--- src/rtl/tron_pkg.sv ---
// Shared constants for the light-cycle collision arbiter: FSM state codes,
// default coordinate widths and default playfield dimensions.
package tron_pkg;

    localparam int TRON_NUM_PLAYERS = 2;
    localparam int TRON_X_W         = 8;
    localparam int TRON_Y_W         = 7;
    localparam int TRON_FIELD_W     = 160;
    localparam int TRON_FIELD_H     = 120;

    // Judgement FSM: snapshot in IDLE, read/check each player, write survivors, commit.
    localparam int         ST_W    = 3;
    localparam logic [2:0] ST_IDLE = 3'd0;
    localparam logic [2:0] ST_RD   = 3'd1;
    localparam logic [2:0] ST_CHK  = 3'd2;
    localparam logic [2:0] ST_WR   = 3'd3;
    localparam logic [2:0] ST_FIN  = 3'd4;

endpackage

--- src/rtl/tron_headon_cmp.sv ---
// Pairwise head-on detector: a player collides when any other alive player
// shares its exact {x,y}. Purely combinational.
module tron_headon_cmp #(
    parameter int NUM_PLAYERS = 2,
    parameter int X_W         = 8,
    parameter int Y_W         = 7
) (
    input  logic [NUM_PLAYERS*X_W-1:0] x,
    input  logic [NUM_PLAYERS*Y_W-1:0] y,
    input  logic [NUM_PLAYERS-1:0]     alive,
    output logic [NUM_PLAYERS-1:0]     collide
);

    // Compare every ordered pair; both members of an equal pair get flagged.
    always_comb begin
        collide = '0;
        for (int i = 0; i < NUM_PLAYERS; i++) begin
            for (int j = 0; j < NUM_PLAYERS; j++) begin
                if (i != j && alive[i] && alive[j] &&
                    x[i*X_W +: X_W] == x[j*X_W +: X_W] &&
                    y[i*Y_W +: Y_W] == y[j*Y_W +: Y_W]) begin
                    collide[i] = 1'b1;
                end
            end
        end
    end

endmodule

--- src/rtl/tron_collision_arbiter.sv ---
// Per-tick collision judge for NUM_PLAYERS light-cycles. Every player is
// judged against the same pre-tick trail image; survivors are written back
// only after all reads, so losses within a tick are simultaneous.
module tron_collision_arbiter
    import tron_pkg::*;
#(
    parameter int NUM_PLAYERS = TRON_NUM_PLAYERS,
    parameter int X_W         = TRON_X_W,
    parameter int Y_W         = TRON_Y_W,
    parameter int FIELD_W     = TRON_FIELD_W,
    parameter int FIELD_H     = TRON_FIELD_H,
    localparam int ADDR_W     = Y_W + X_W
) (
    input  logic                       clk,
    input  logic                       resetn,
    input  logic                       tick,
    input  logic                       round_clr,
    input  logic [NUM_PLAYERS*X_W-1:0] p_x,
    input  logic [NUM_PLAYERS*Y_W-1:0] p_y,
    output logic [ADDR_W-1:0]          mem_raddr,
    input  logic                       mem_rdata,
    output logic                       mem_we,
    output logic [ADDR_W-1:0]          mem_waddr,
    output logic [NUM_PLAYERS-1:0]     lost,
    output logic                       busy,
    output logic                       done,
    output logic                       game_over,
    output logic [NUM_PLAYERS-1:0]     winner,
    output logic                       tick_overrun,
    output logic                       dbg_rdata
);

    localparam int IDX_W = $clog2(NUM_PLAYERS);

    logic [ST_W-1:0]            state_q, state_d;
    logic [IDX_W-1:0]           idx_q, idx_d;
    logic [NUM_PLAYERS*X_W-1:0] snap_x_q, snap_x_d;
    logic [NUM_PLAYERS*Y_W-1:0] snap_y_q, snap_y_d;
    logic [NUM_PLAYERS-1:0]     pending_q, pending_d;
    logic [NUM_PLAYERS-1:0]     lost_q, lost_d;
    logic [NUM_PLAYERS-1:0]     winner_q, winner_d;
    logic                       game_over_q, game_over_d;
    logic                       tick_overrun_q, tick_overrun_d;
    logic                       dbg_rdata_q, dbg_rdata_d;

    logic [NUM_PLAYERS-1:0]     oob_in, oob_snap, headon;
    logic [NUM_PLAYERS-1:0]     lost_fin;
    logic [3:0]                 alive_cnt;
    logic [X_W-1:0]             cur_x;
    logic [Y_W-1:0]             cur_y;
    logic [ADDR_W-1:0]          cur_addr;
    logic                       cur_alive, cur_inb, last_idx;

    // Head-on check runs on the live inputs so its result is ready on the
    // same edge that captures them into the snapshot registers.
    tron_headon_cmp #(
        .NUM_PLAYERS (NUM_PLAYERS),
        .X_W         (X_W),
        .Y_W         (Y_W)
    ) u_headon (
        .x       (p_x),
        .y       (p_y),
        .alive   (~lost_q),
        .collide (headon)
    );

    // Bounds flags for the incoming positions and for the held snapshot.
    always_comb begin
        oob_in   = '0;
        oob_snap = '0;
        for (int k = 0; k < NUM_PLAYERS; k++) begin
            oob_in[k]   = (int'(p_x[k*X_W +: X_W]) >= FIELD_W) ||
                          (int'(p_y[k*Y_W +: Y_W]) >= FIELD_H);
            oob_snap[k] = (int'(snap_x_q[k*X_W +: X_W]) >= FIELD_W) ||
                          (int'(snap_y_q[k*Y_W +: Y_W]) >= FIELD_H);
        end
    end

    // Attributes of the player currently selected by idx.
    always_comb begin
        cur_x     = snap_x_q[idx_q*X_W +: X_W];
        cur_y     = snap_y_q[idx_q*Y_W +: Y_W];
        cur_addr  = {cur_y, cur_x};
        cur_alive = ~lost_q[idx_q];
        cur_inb   = ~oob_snap[idx_q];
        last_idx  = (idx_q == IDX_W'(NUM_PLAYERS - 1));
    end

    // Loss vector and survivor count as they will stand after this tick commits.
    always_comb begin
        lost_fin  = lost_q | pending_q;
        alive_cnt = '0;
        for (int k = 0; k < NUM_PLAYERS; k++) begin
            alive_cnt = alive_cnt + {3'b000, ~lost_fin[k]};
        end
    end

    // FSM next-state, memory port drive and judgement bookkeeping.
    always_comb begin
        // NOTE: every signal assigned here gets a default first, so no path can infer a latch.
        state_d        = state_q;
        idx_d          = idx_q;
        snap_x_d       = snap_x_q;
        snap_y_d       = snap_y_q;
        pending_d      = pending_q;
        lost_d         = lost_q;
        winner_d       = winner_q;
        game_over_d    = game_over_q;
        tick_overrun_d = tick_overrun_q;
        dbg_rdata_d    = dbg_rdata_q;
        mem_raddr      = '0;
        mem_we         = 1'b0;
        mem_waddr      = '0;
        done           = 1'b0;

        case (state_q)
            ST_IDLE: begin
                if (tick && !game_over_q) begin
                    snap_x_d  = p_x;
                    snap_y_d  = p_y;
                    pending_d = oob_in | headon;
                    idx_d     = '0;
                    state_d   = ST_RD;
                end
            end
            ST_RD: begin
                mem_raddr = cur_inb ? cur_addr : '0;
                state_d   = ST_CHK;
            end
            ST_CHK: begin
                // Address held so the BRAM output stays tied to this player.
                mem_raddr   = cur_inb ? cur_addr : '0;
                dbg_rdata_d = mem_rdata;
                if (mem_rdata && cur_alive && cur_inb) begin
                    pending_d[idx_q] = 1'b1;
                end
                if (last_idx) begin
                    idx_d   = '0;
                    state_d = ST_WR;
                end else begin
                    idx_d   = idx_q + IDX_W'(1);
                    state_d = ST_RD;
                end
            end
            ST_WR: begin
                if (cur_alive && !pending_q[idx_q] && cur_inb) begin
                    mem_we    = 1'b1;
                    mem_waddr = cur_addr;
                end
                if (last_idx) begin
                    idx_d   = '0;
                    state_d = ST_FIN;
                end else begin
                    idx_d   = idx_q + IDX_W'(1);
                end
            end
            ST_FIN: begin
                done        = 1'b1;
                lost_d      = lost_fin;
                game_over_d = game_over_q || (alive_cnt <= 4'd1);
                winner_d    = (alive_cnt == 4'd1) ? ~lost_fin : '0;
                state_d     = ST_IDLE;
            end
            default: begin
                state_d = ST_IDLE;
                idx_d   = '0;
            end
        endcase

        if (tick && state_q != ST_IDLE) begin
            tick_overrun_d = 1'b1;
        end

        // Round restart aborts any judgement in flight; the trail memory is left alone.
        if (round_clr) begin
            state_d        = ST_IDLE;
            idx_d          = '0;
            pending_d      = '0;
            lost_d         = '0;
            winner_d       = '0;
            game_over_d    = 1'b0;
            tick_overrun_d = 1'b0;
            mem_we         = 1'b0;
            done           = 1'b0;
        end
    end

    // State registers with synchronous active-low reset.
    always_ff @(posedge clk) begin
        // NOTE: sequential state uses non-blocking assignments so all flops update together.
        if (!resetn) begin
            state_q        <= ST_IDLE;
            idx_q          <= '0;
            snap_x_q       <= '0;
            snap_y_q       <= '0;
            pending_q      <= '0;
            lost_q         <= '0;
            winner_q       <= '0;
            game_over_q    <= 1'b0;
            tick_overrun_q <= 1'b0;
            dbg_rdata_q    <= 1'b0;
        end else begin
            state_q        <= state_d;
            idx_q          <= idx_d;
            snap_x_q       <= snap_x_d;
            snap_y_q       <= snap_y_d;
            pending_q      <= pending_d;
            lost_q         <= lost_d;
            winner_q       <= winner_d;
            game_over_q    <= game_over_d;
            tick_overrun_q <= tick_overrun_d;
            dbg_rdata_q    <= dbg_rdata_d;
        end
    end

    assign lost         = lost_q;
    assign winner       = winner_q;
    assign game_over    = game_over_q;
    assign tick_overrun = tick_overrun_q;
    assign dbg_rdata    = dbg_rdata_q;
    assign busy         = (state_q != ST_IDLE);

endmodule

--- config.mk ---
export PLATFORM = ihp-sg13g2
export DESIGN_NAME = tron_collision_arbiter
export DESIGN_NICKNAME = d
export VERILOG_FILES = /design/src/rtl/tron_pkg.sv /design/src/rtl/tron_headon_cmp.sv /design/src/rtl/tron_collision_arbiter.sv
export SDC_FILE = /design/constraint.sdc
export NUM_CORES = 1
export LEC_CHECK = 0
export BUFFER_PORTS_ARGS = -buffer_cell sg13g2_buf_2
export CAP_MARGIN = 20
export CORE_MARGIN = 35
export CORE_UTILIZATION = 54
export DETAILED_ROUTE_END_ITERATION = 10
export HOLD_SLACK_MARGIN = 0.12
export PLACE_DENSITY = 0.82
export SLEW_MARGIN = 20
export SYNTH_ARGS = -nofsm -noshare
export SYNTH_HDL_FRONTEND = slang
export SYNTH_HIERARCHICAL = 1
export SYNTH_SLANG_ARGS = --single-unit
--- constraint.sdc ---
create_clock -name clk -period 1.4 [get_ports clk]
set_clock_uncertainty 0.15 [all_clocks]
set_input_delay 0.07 -clock clk [delete_from_list [all_inputs] [get_ports clk]]
set_output_delay 0.07 -clock clk [all_outputs]
set_load 0.01 [all_outputs]
--- ihp-sg13g2_excerpts/config.mk ---
# From ihp-sg13g2/config.mk (excerpt)
# The design's config.mk overrides what is set with ?=.
export DONT_USE_CELLS += \
sg13g2_lgcp_1 \
sg13g2_sighold \
sg13g2_slgcp_1 \
sg13g2_dfrbp_2
export IO_PLACER_V ?= Metal2
export IO_PLACER_H ?= Metal3
export CORE_MARGIN ?= 17.5
export PLACE_DENSITY ?= 0.65
export MIN_ROUTING_LAYER    ?= Metal2
export MAX_ROUTING_LAYER    ?= Metal5
--- ihp-sg13g2_excerpts/tech.lef ---
# From ihp-sg13g2/lef/sg13g2_tech.lef (excerpt)
LAYER Metal2
  TYPE ROUTING ;
  DIRECTION VERTICAL ;
  PITCH 0.48 ;
  WIDTH 0.20 ;
END Metal2
LAYER Metal3
  TYPE ROUTING ;
  DIRECTION HORIZONTAL ;
  PITCH 0.42 ;
  WIDTH 0.20 ;
END Metal3
LAYER Metal4
  TYPE ROUTING ;
  DIRECTION VERTICAL ;
  PITCH 0.48 ;
  WIDTH 0.20 ;
END Metal4
LAYER Metal5
  TYPE ROUTING ;
  DIRECTION HORIZONTAL ;
  PITCH 0.42 ;
  WIDTH 0.20 ;
END Metal5
# From ihp-sg13g2/lef/sg13g2_stdcell.lef (excerpt)
SITE CoreSite
  CLASS CORE ;
  SIZE 0.48 BY 3.78 ;
END CoreSite
--- ihp-sg13g2_excerpts/setRC.tcl ---
# From ihp-sg13g2/setRC.tcl (excerpt)
# kohm/um and pF/um, for estimates until the routed wires are extracted.
set_layer_rc -layer Metal2 -resistance 2.53519E-03 -capacitance 1.69121E-04
set_layer_rc -layer Metal3 -resistance 1.54329E-03 -capacitance 1.82832E-04
set_layer_rc -layer Metal4 -resistance 6.31424E-04 -capacitance 1.66454E-04
set_layer_rc -layer Metal5 -resistance 6.84051E-04 -capacitance 8.57431E-05
set_wire_rc -signal -resistance 2.07259E-03 -capacitance 1.73072E-04
set_wire_rc -clock -resistance 2.48603E-03 -capacitance 1.44812E-04
--- ihp-sg13g2_excerpts/cells.lib ---
/* An excerpt, not the whole library; the values are those that the flow read. It holds, for a
   selection of cell families, the type with the most total area after synthesis of the first run.
   Some cells of the worst setup path after synthesis of the first run are included. Some of that
   path's arcs have their delay table, with only the index points near the path's slews and loads.
   Other cells, attributes and tables are omitted. */
/* ihp-sg13g2/lib/sg13g2_stdcell_typ_1p20V_25C.lib */
library (sg13g2_stdcell_typ_1p20V_25C) {
  delay_model : table_lookup;
  capacitive_load_unit (1,pf);
  leakage_power_unit : "1pW";
  time_unit : "1ns";
  voltage_unit : "1V";
  nom_temperature : 25;
  nom_voltage : 1.2;
  operating_conditions (sg13g2_stdcell_typ_1p20V_25C) {
    process : 1;
    temperature : 25;
    voltage : 1.2;
  }
  lu_table_template (TIMING_DELAY_7x7ds1) {
    variable_1 : input_net_transition;
    variable_2 : total_output_net_capacitance;
  }
  cell (sg13g2_and2_1) {
    area : 9.072;
    cell_leakage_power : 137.61;
    pin (X) {
      direction : "output";
      function : "(A*B)";
    }
    pin (A) {
      direction : "input";
      capacitance : 0.00254256;
      rise_capacitance : 0.00254437;
      fall_capacitance : 0.00254074;
    }
    pin (B) {
      direction : "input";
      capacitance : 0.00253612;
      rise_capacitance : 0.0025895;
      fall_capacitance : 0.00248274;
    }
  }
  cell (sg13g2_and4_1) {
    area : 14.5152;
    pin (X) {
      direction : "output";
      function : "(A*B*C*D)";
      timing () {
        related_pin : "B";
        timing_sense : positive_unate;
        timing_type : combinational;
        cell_rise (TIMING_DELAY_7x7ds1) {
          index_1 ("0.0186, 0.0966");
          index_2 ("0.001, 0.0234, 0.039");
          values ( \
            "0.127583, 0.210797, 0.255763", \
            "0.157046, 0.240545, 0.285983" \
          );
        }
      }
    }
    pin (A) {
      direction : "input";
      capacitance : 0.00236977;
      rise_capacitance : 0.0023564;
      fall_capacitance : 0.00238314;
    }
    pin (B) {
      direction : "input";
      capacitance : 0.00249579;
      rise_capacitance : 0.00253026;
      fall_capacitance : 0.00246131;
    }
    pin (C) {
      direction : "input";
      capacitance : 0.00249119;
      rise_capacitance : 0.00253497;
      fall_capacitance : 0.00244741;
    }
    pin (D) {
      direction : "input";
      capacitance : 0.00249915;
      rise_capacitance : 0.00255237;
      fall_capacitance : 0.00244592;
    }
  }
  cell (sg13g2_buf_16) {
    area : 45.36;
    pin (X) {
      direction : "output";
      function : "A";
      timing () {
        related_pin : "A";
        timing_sense : positive_unate;
        timing_type : combinational;
        cell_rise (TIMING_DELAY_7x7ds1) {
          index_1 ("0.0186, 0.0966");
          index_2 ("0.001, 0.3744, 0.624");
          values ( \
            "0.0559696, 0.129942, 0.174003", \
            "0.09361, 0.168776, 0.212744" \
          );
        }
      }
    }
    pin (A) {
      direction : "input";
      capacitance : 0.0170499;
      rise_capacitance : 0.0173358;
      fall_capacitance : 0.016764;
    }
  }
  cell (sg13g2_dfrbpq_1) {
    area : 48.9888;
    cell_leakage_power : 510.516;
    pin (Q) {
      direction : "output";
      function : "IQ";
      timing () {
        related_pin : "CLK";
        timing_sense : non_unate;
        timing_type : rising_edge;
        cell_rise (TIMING_DELAY_7x7ds1) {
          index_1 ("0.0186, 0.0966");
          index_2 ("0.001, 0.0234, 0.039");
          values ( \
            "0.156312, 0.221556, 0.264872", \
            "0.193883, 0.259702, 0.303134" \
          );
        }
      }
    }
    pin (CLK) {
      direction : "input";
      capacitance : 0.00276968;
      rise_capacitance : 0.00296935;
      fall_capacitance : 0.00253673;
    }
    pin (D) {
      direction : "input";
      capacitance : 0.00141962;
      rise_capacitance : 0.00140953;
      fall_capacitance : 0.00142972;
    }
    pin (RESET_B) {
      direction : "input";
      capacitance : 0.00508666;
      rise_capacitance : 0.00509659;
      fall_capacitance : 0.00507838;
    }
    ff (IQ,IQN) {
      clear : "RESET_B'";
      clocked_on : "CLK";
      next_state : "D";
    }
  }
  cell (sg13g2_mux2_1) {
    area : 18.144;
    cell_leakage_power : 246.339;
    pin (X) {
      direction : "output";
      function : "(!S*A0)+(S*A1)";
    }
    pin (A0) {
      direction : "input";
      capacitance : 0.00278055;
      rise_capacitance : 0.00282301;
      fall_capacitance : 0.00273808;
    }
    pin (A1) {
      direction : "input";
      capacitance : 0.00288461;
      rise_capacitance : 0.0029269;
      fall_capacitance : 0.00284232;
    }
    pin (S) {
      direction : "input";
      capacitance : 0.00505031;
      rise_capacitance : 0.00509659;
      fall_capacitance : 0.00500403;
    }
  }
  cell (sg13g2_nor2b_2) {
    area : 12.7008;
    pin (Y) {
      direction : "output";
      function : "!(A+!B_N)";
      timing () {
        related_pin : "B_N";
        timing_sense : positive_unate;
        timing_type : combinational;
        cell_rise (TIMING_DELAY_7x7ds1) {
          index_1 ("0.0186, 0.0966");
          index_2 ("0.001, 0.0468");
          values ( \
            "0.0785573, 0.213982", \
            "0.116584, 0.252127" \
          );
        }
      }
    }
    pin (A) {
      direction : "input";
      capacitance : 0.00567165;
      rise_capacitance : 0.00582798;
      fall_capacitance : 0.00551533;
    }
    pin (B_N) {
      direction : "input";
      capacitance : 0.00268047;
      rise_capacitance : 0.00272502;
      fall_capacitance : 0.00263592;
    }
  }
}
Use of the excerpt's cells after synthesis of the first run

Cells by type:

| library cell                  | number | area of all instances (µm²) |
|---|---|---|
| dfrbpq_1                      | 43     | 2,106.5 |
| mux2_1                        | 38     | 689.5 |
| and2_1                        | 47     | 426.4 |
| and4_1                        | 5      | 72.6 |
| nor2b_2                       | 4      | 50.8 |
| buf_16                        | 1      | 45.4 |
| types not in the excerpt (26) | 137    | 1,348.1 |
| all cells                     | 275    | 4,739.2 |

Worst setup path after synthesis of the first run, arc by arc

Ideal clock, no wire load.

Kind: reg2out
Clock arrival at the launching flip-flop: 0.0000 ns

Arc by arc:

| library cell | arc      | edge in and out | input transition (ns) | load capacitance (pF) | arc delay (ns) | output arrival (ns) |
|---|---|---|---|---|---|---|
| dfrbpq_1     | CLK to Q | rise to rise    | 0.0000                | 0.0142                | 0.1858         | 0.1858 |
| buf_8        | A to X   | rise to rise    | 0.0679                | 0.0442                | 0.0968         | 0.2826 |
| nor2b_2      | A to Y   | rise to fall    | 0.0372                | 0.0062                | 0.0318         | 0.3144 |
| a22oi_1      | A1 to Y  | fall to rise    | 0.0278                | 0.0057                | 0.0849         | 0.3993 |
| and4_1       | C to X   | rise to rise    | 0.0886                | 0.0055                | 0.1779         | 0.5772 |
| and4_1       | B to X   | rise to rise    | 0.0487                | 0.0087                | 0.1676         | 0.7448 |
| buf_8        | A to X   | rise to rise    | 0.0610                | 0.0311                | 0.0883         | 0.8332 |
| buf_16       | A to X   | rise to rise    | 0.0307                | 0.0260                | 0.0668         | 0.9000 |
| nor2b_2      | B_N to Y | rise to rise    | 0.0211                | 0.0100                | 0.1064         | 1.0063 |

Data arrival time: 1.0063 ns
Required time: 1.1800 ns
Setup slack: 0.1737 ns

==> impl_metrics.toml, run 1 <==
[synth]
synthMuxAreaShare_pct = 14.55
netlist_area_um2 = 4739
syn_avg_cell_area_um2 = 17.23
synth_xor_area_share_pct = 5.207
synth_warnings = 4
synth_area_leaders = "dfrbpq_1 44%, mux2_1 15%, and2_1 9.0%, xnor2_1 4.9%, nor2_1 3.4%"
ys_seq_area_share_pct = 44.45
yosysUniqueCellTypes = 32
synth-compound-area-share_pct = 5.665
synth-seq-cells = 43
syn_inst = 275
synthSimpleGateAreaFrac_pct = 24.35
synth_top_cell_by_area = "dfrbpq_1"
synth_comb_area_leader = "simple AND/OR/NAND/NOR gates"
synth_top_area_share_pct = 44.45

[layout]
drive_gt1_share_pct = 27.35
filler_cell_count = 306
antenna_cells = 0
final_common_cell = "buf_2"
layout_common_cells = "80 x buf_2, 47 x and2_1, 43 x tiehi"
fin_nets = 500
post-route-util_pct = 80.28
area_growth_pct = 43.84

[detailed_routing]
ant_nets = 0
via_count = 2585
post-route-drc-count = 0
totalWireLength_mm = 13.09
drt_iter0_drc = 149
wl_per_cell_um = 27.97
drt_pre_antenna_iters = 4
via_per_inst = 5.524

[clocking]
clkTransAtPathRegs_ns = 0.05
clk_latency_ns = 0.23
cts.sinks = 43
root_buffer = "buf_4"
cts_max_path_buffers = 2
tritoncts = "built"
cts_max_level = 3
cts_buffers = 9

[grt]
grt_overflow = 0
antenna_found_initial = 0
grt_pass1_vias = 2644
grt_first_pass_wirelength_mm = 18.75
grt_start_max_net_pins = 9
track_usage_pct = 6.382

[critical_path]
required_ns = 1.18
r2r_slack_ns = 0.07
cpPeakStageDelay_ns = 0.23
crit_buf_inv = 4
cp.arrival_ns = 1.44
path_cells = "buf_1 > inv_2 > mux2_1 > and4_1 > and4_2 > buf_8 > nor2b_2 > buf_2"
cp-start-kind = "register"
cp_top_family = "simple AND/OR/NAND/NOR gates"
criticalPathCategory = "reg -> out"
critPathMaxFanout = 7
worst_setup_path_end_kind = "output port"
cp_slowest_cell = "dfrbpq_2"

[place]
place_hpwl_mm = 9.426
gp_congestion = 0.5601
portBuffers = 74

[power_and_ir_drop]
p_seq_share_pct = 65.2
pwr-share-clk_pct = 20.2
leakagePower_uw = 0.1688
cellPowerDensity_nw_per_um2 = 394.9
finalPower_uw = 2692
p_comb_share_pct = 14.7
ir_drop_mv = 3.227
p_int_uw = 2207
p_sw_uw = 484.6
switching_share_pct = 18.00

[die]
num_io_pins = 75
n_tap_cell = 0
rows = 24
die-area_um2 = 26790
floorplan.initialDensity_pct = 55.81
die-height_um = 163.7
die_w_um = 163.7
core_um2 = 8491

[run_status]
outcome = "finished with violations"
failed_checks = "negative setup slack"

[timing]
setup_viol = 32
setup_ws_ns = -0.2646
layout_worst_path_cycle_share_pct = 118.9
slew_viol_final = 0
worst_slew_pin_slew_ns = 0.1836
hold_viol = 0
slew-limit-headroom_pct = 92.68
drv_fanout = 0
rsz0062_at_grt = "true"
finalCriticalPeriod_ns = 1.665
fmax_ghz = 0.6007

[job]
maxCapViolCount = 0

[worst_hold_path]
hold_path.class = "reg -> reg"
[cell type report]
cell class | instances | area [µm²] | share of cell area, %
flip-flops and latches | 43 | 2108 | 30.93
multi-input cells | 206 | 2435 | 35.72
tie cells | 43 | 312.1 | 4.578
inverters | 7 | 39.92 | 0.5856
clock inverters | 5 | 27.22 | 0.3993
clock buffers | 9 | 130.6 | 1.916
repair buffers | 155 | 1764 | 25.87
[sequential cells by signal (all words and copies together) (netlist names)]
name          cells
lost              2
game_over         1
tick_overrun      1
winner            2
state_q           3
snap_y_q         14
snap_x_q         16
pending_q         2
idx_q             1
dbg_rdata         1
[synthesized netlist by cell type, drive strengths merged]
| master | count |
|---|---|
| and2 | 47 |
| dfrbpq | 43 |
| mux2 | 38 |
| nor2 | 23 |
| nor2b | 19 |
| buf | 18 |
| a21oi | 17 |
| xnor2 | 16 |
| inv | 7 |
| nand4 | 7 |
| nand2 | 6 |
| and4 | 5 |
| nor3 | 5 |
| nand2b | 4 |
| o21ai | 4 |
| a21o | 3 |
| nor4 | 3 |
| a221oi | 2 |
| or2 | 2 |
| a22oi | 1 |
| and3 | 1 |
| nand3 | 1 |
| nand3b | 1 |
| tiehi | 1 |
| xor2 | 1 |
[power groups by stage]
stage / logic, µW / registers (µW) / clock network [µW]
floorplan: 202 / 1760 / 0
global placement: 284 / 1770 / 0
detailed placement: 290 / 1770 / 0
CTS: 373 / 1750 / 545
global route: 423 / 1760 / 595
finish: 395 / 1750 / 543
[metrics by stage]
step	hold WS [ns]	instances	area (µm²)	TNS, ns	setup WS (ns)
detailed placement	0.1163	399	5692	-0.009595	-0.007371
global placement	0.1122	399	5692	0	0.04088
CTS	0.1379	466	6710	-3.778	-0.1848
global route	0.1676	468	6817	-9.561	-0.3425
finish	0.1328	468	6817	-6.015	-0.2646
floorplan	0.02526	317	5044	0	0.1737
[routing by layer]
metal | wire length [µm] | up-vias | track usage, %
Metal1 | - | 1298 | -
Metal2 | 6861 | 1150 | 16.41
Metal3 | 5169 | 135 | 9.384
Metal4 | 1039 | 2 | 0.5709
Metal5 | 19 | - | 0
[cells by family after synthesis]
logic type      count (synthesis)
mux                            38
buf+inv                        25
flops                          43
compound gates                 27
simple gates                  124
xor+xnor                       17
other cells                     1
[path summary, 6_finish.rpt]
kind	from	endpoint	depth (start not counted)
max	idx_q	mem_waddr[10]	8
min	tick_overrun	tick_overrun	2
max reg2reg	state_q[2]	pending_q[1]	6
min reg2reg	tick_overrun	tick_overrun	2
[what timing repair did]
| item | in CTS | in global routing |
|---|---|---|
| hold buffers | 36 | 0 |
| cloned | 0 | 0 |
| pin swaps | 11 | 4 |
| resized for setup | 25 | 19 |
| setup buffers | 24 | 8 |
| hold endpoints to repair | 38 | 0 |
| endpoints found under the setup margin | 31 | 36 |
[worst reg2reg max path, stage delays in order, from the launching register on]
cell      delay (ns)
dfrbpq_1        0.24
nor2_2          0.13
nand3b_1        0.11
buf_2           0.16
buf_2           0.16
nor3_1          0.13
a221oi_1        0.11
Power figures use the tool's default switching activity.
==> run 2, diff against run 1 <==
- CORE_UTILIZATION: 54 -> 55
- CTS_BUF_LIST: not set -> sg13g2_buf_4
- PLACE_DENSITY: 0.82 -> 0.83
==> impl_metrics.toml, run 2 (synthesis results as in run 1) <==
[layout]
reg_top3 = "snap_x_q x16, snap_y_q x14, state_q x3"
largest_reg_flops = 16
regMostFlops = "snap_x_q"
final_common_cell = "buf_2"
drive_gt1_share_pct = 27.25
layout.cells.non_filler = 455
fin_nets = 487
layout_common_cells = "79 x buf_2, 47 x and2_1, 43 x tiehi"
antenna_cells = 0
filler_cell_count = 304
area_growth_pct = 40.77
postLayoutCellArea_um2 = 6672

[die]
core_um2 = 8054
rows = 23
die_w_um = 162.8
n_tap_cell = 0
die-height_um = 162.8
die-area_um2 = 26510
num_io_pins = 75
floorplan.initialDensity_pct = 58.84

[critical_path]
required_ns = 1.18
worst_setup_path_end_kind = "output port"
criticalPathCategory = "reg -> out"
cp-start-kind = "register"
critPathMaxFanout = 8
cp.arrival_ns = 1.42
cp_slowest_cell = "dfrbpq_2"
crit_buf_inv = 2
cpPeakStageDelay_ns = 0.23
path_cells = "and2_1 > a22oi_1 > and4_1 > and4_2 > buf_8 > nor2b_2 > buf_2"
cp_top_family = "simple AND/OR/NAND/NOR gates"

[grt]
antenna_found_initial = 0
grt_start_max_net_pins = 9
grt_overflow = 0
grt_pass1_vias = 2479
track_usage_pct = 6.521
grt_first_pass_wirelength_mm = 18.92

[detailed_routing]
ant_nets = 0
totalWireLength_mm = 13.24
metal2_length_mm = 7.451
drt_pre_antenna_iters = 4
drt_iter0_drc = 179
wl_metal4_um = 489
via_count = 2523
wl_per_cell_um = 29.09
wl_metal3_mm = 5.271
via_per_inst = 5.545
post-route-drc-count = 0

[timing]
slew_viol_final = 0
rsz0062_at_grt = "true"
setup_ws_ns = -0.2362
worst_slew_pin_slew_ns = 0.1829
setup_viol = 31
finalCriticalPeriod_ns = 1.636
layout_worst_path_cycle_share_pct = 116.9
fin_hold_ws_ns = 0.1544
drv_fanout = 0
fin_tns_setup_ns = -4.695
hold_viol = 0
fmax_ghz = 0.6112
slew-limit-headroom_pct = 92.70

[worst_hold_path]
hold_path.class = "reg -> reg"

[clocking]
cts.sinks = 43
cts_buffers = 9
cts_max_level = 3
cts_max_path_buffers = 2
tritoncts = "built"
clk_latency_ns = 0.23
clkTransAtPathRegs_ns = 0.05
root_buffer = "buf_4"

[place]
place_hpwl_mm = 9.753
portBuffers = 74
placed_area_um2 = 5670
dp_cells = 397
gp_congestion = 0.5450

[power_and_ir_drop]
p_sw_uw = 480.8
p_seq_share_pct = 65.5
cellPowerDensity_nw_per_um2 = 401.7
p_int_uw = 2199
leakagePower_uw = 0.1425
pwr-share-clk_pct = 20.1
switching_share_pct = 17.94
p_comb_share_pct = 14.4
ir_drop_mv = 3.617

[run_status]
outcome = "finished with violations"
failed_checks = "negative setup slack"

[job]
maxCapViolCount = 0
## run 2: changes by cell type in the layout (fill, tap and decap cells not counted), sizes merged
cell / before / now
dlygate4sd3: 36 / 37
buf: 128 / 114
## run 2: worst reg2reg max path: cells and delay by family, from the launching register on
kind	cells	stage delay (ns)
AND/OR/NAND/NOR	3	0.34
buffers and inverters	2	0.31
flip-flops	1	0.25
multiplexers	1	0.16
## run 2: repair_timing
item | 4_1_cts | 5_1_grt
endpoints found under the setup margin | 31 | 32
hold buffers | 37 | 0
setup buffers | 3 | 5
pin swaps | 11 | 9
hold endpoints to repair | 38 | 0
resized for setup | 24 | 16
## run 2: cell type report
class | count | area (µm²) | share of cell area, %
Clock buffer | 9 | 130.6 | 1.958
Clock inverter | 5 | 27.22 | 0.4079
Inverter | 7 | 39.92 | 0.5983
Multi-Input combinational cell | 206 | 2426 | 36.36
Sequential cell | 43 | 2112 | 31.66
Tie cell | 43 | 312.1 | 4.678
Timing Repair Buffer | 142 | 1624 | 24.34
## run 2: power groups by stage
stage	clock network (µW)	logic [µW]	registers (µW)
after floorplan	0	202	1760
after global placement	0	283	1770
after detailed placement	0	291	1780
after CTS	539	362	1750
after global routing	592	412	1760
final	538	386	1760
## run 2: worst paths after layout
check | from | end | slack [ns] | cells past startpoint
max | idx_q | mem_waddr[3] | -0.24 | 7
min | game_over | game_over | 0.15 | 2
max reg2reg | state_q[2] | snap_x_q[2] | 0.08 | 6
min reg2reg | game_over | game_over | 0.15 | 2
## run 2: metrics by stage
| stage | setup WS [ns] | total power, µW | util [%] |
|---|---|---|---|
| 3_5_place_dp | -0.02749 | 2066 | 70.40 |
| 6_report | -0.2362 | 2680 | 82.83 |
| 5_1_grt | -0.3114 | 2763 | 82.83 |
| 2_1_floorplan | 0.1737 | 1965 | - |
| 4_1_cts | -0.1982 | 2656 | 81.21 |
| 3_3_place_gp | 0.03308 | 2056 | 70.40 |
## run 2: layer usage
layer,track usage [%],part of all wire (%)
Metal4,0,3.7
Metal5,0,0.19
Metal3,9.431,40
Metal2,17.52,56
==> run 3, diff against run 2 <==
- PLACE_DENSITY: 0.83 -> not set
- PLACE_DENSITY_LB_ADDON: not set -> 0.05
==> impl_metrics.toml, run 3 (synthesis results as in run 1) <==
[timing]
finalCriticalPeriod_ns = 1.637
fin_hold_ws_ns = 0.1505
drv_fanout = 0
hold_viol = 0
fin_tns_setup_ns = -4.366
setup_viol = 31
fmax_ghz = 0.6110
layout_worst_path_cycle_share_pct = 116.9
rsz0062_at_grt = "true"
worst_slew_pin_slew_ns = 0.1903
slew-limit-headroom_pct = 92.41
setup_ws_ns = -0.2365
slew_viol_final = 0

[critical_path]
reg2reg_depth = 6
required_ns = 1.18
reg2reg_from = "lost[0]"
critPathMaxFanout = 6
cp.arrival_ns = 1.42
cp-start-kind = "register"
r2r-end = "pending_q[0]"
worst_setup_path_end_kind = "output port"
r2r_slack_ns = 0.08
criticalPathCategory = "reg -> out"

[clocking]
cts_max_path_buffers = 2
cts.sinks = 43
cts_buffers = 9
tritoncts = "built"
root_buffer = "buf_4"
cts_max_level = 3
clk_latency_ns = 0.23
clkTransAtPathRegs_ns = 0.05

[detailed_routing]
wl_metal4_um = 457
via_count = 2434
drt_iter0_drc = 169
via_per_inst = 5.291
wl_metal3_mm = 5.316
wl_per_cell_um = 26.82
post-route-drc-count = 0
drt_pre_antenna_iters = 4
metal2_length_mm = 6.543
ant_nets = 0
totalWireLength_mm = 12.34

[layout]
reg_top3 = "snap_x_q x16, snap_y_q x14, state_q x3"
post-route-util_pct = 83.62
regArea_um2 = 2114
largest_reg_flops = 16
regMostFlops = "snap_x_q"
area_growth_pct = 42.11
final_common_cell = "buf_2"
antenna_cells = 0
postLayoutCellArea_um2 = 6735
drive_gt1_share_pct = 26.52
layout_common_cells = "77 x buf_2, 47 x and2_1, 43 x tiehi"
filler_cell_count = 301
fin_nets = 492
multi_input_area_um2 = 2424

[grt]
grt_pass1_vias = 2539
grt_start_max_net_pins = 9
antenna_found_initial = 0
track_usage_pct = 6.127
grt_first_pass_wirelength_mm = 18.00
grt_overflow = 0

[die]
die-area_um2 = 26510
num_io_pins = 75
floorplan.initialDensity_pct = 58.84
n_tap_cell = 0
die_w_um = 162.8
core_um2 = 8054
rows = 23
die-height_um = 162.8

[worst_hold_path]
hold_start = "game_over"
hold_depth = 2
hold_path.class = "reg -> reg"
holdPathEnd = "game_over"

[place]
gp_congestion = 0.5423
placed_area_um2 = 5712
place_hpwl_mm = 9.423
portBuffers = 74

[run_status]
outcome = "finished with violations"
failed_checks = "negative setup slack"

[power_and_ir_drop]
leakagePower_uw = 0.1401
finalPower_uw = 2664
cellPowerDensity_nw_per_um2 = 395.5
ir_drop_mv = 4.047

[job]
maxCapViolCount = 0
-- run 3: how the worst max path moves through the flow --
stage                         end   startpoint
floorplan           mem_waddr[13]        idx_q
global placement     mem_waddr[3]  snap_x_q[5]
detailed placement  mem_waddr[10]        idx_q
CTS                 mem_waddr[10]        idx_q
global route         mem_waddr[3]        idx_q
finish              mem_waddr[10]        idx_q
-- run 3: layer usage --
metal | global-route usage (%) | part of all wire [%] | vias to the layer above
Metal2 | 15.34 | 53 | 1089
Metal4 | 0 | 3.7 | 3
Metal5 | 0 | 0.15 | -
Metal1 | - | - | 1285
Metal3 | 9.749 | 43 | 57
-- run 3: per-stage QoR --
stage          setup slack (ns)  instances
2_1_floorplan            0.1737        317
3_3_place_gp            0.03938        401
3_5_place_dp           -0.03320        401
4_1_cts                 -0.2179        459
5_1_grt                 -0.3042        460
6_report                -0.2365        460
-- run 3: layout make-up --
type | count | area share (%)
inverter | 7 | 0.5657
sequential | 43 | 31.38
tie | 43 | 4.634
multi-input combinational | 206 | 35.99
clock buffer | 9 | 1.940
timing repair buffer | 147 | 25.08
clock inverter | 5 | 0.4041
-- run 3: power breakdown --
group          internal (µW)  switching [µW]
logic                    228             156
registers               1730            25.2
clock network            247             276
-- run 3: critical path, stage by stage (launching register included) --
cell and delay (ns):
dfrbpq_2 0.21, and2_1 0.09, a22oi_1 0.13, and4_1 0.20, and4_2 0.24, buf_8 0.11
nor2b_2 0.10, buf_2 0.11
-- run 3: what timing repair did --
item / 4_1_cts / 5_1_grt
resized for setup: 21 / 16
hold buffers: 38 / 0
pin swaps: 7 / 6
endpoints found under the setup margin: 31 / 34
setup buffers: 7 / 1
endpoints found under the hold margin: 37 / 0
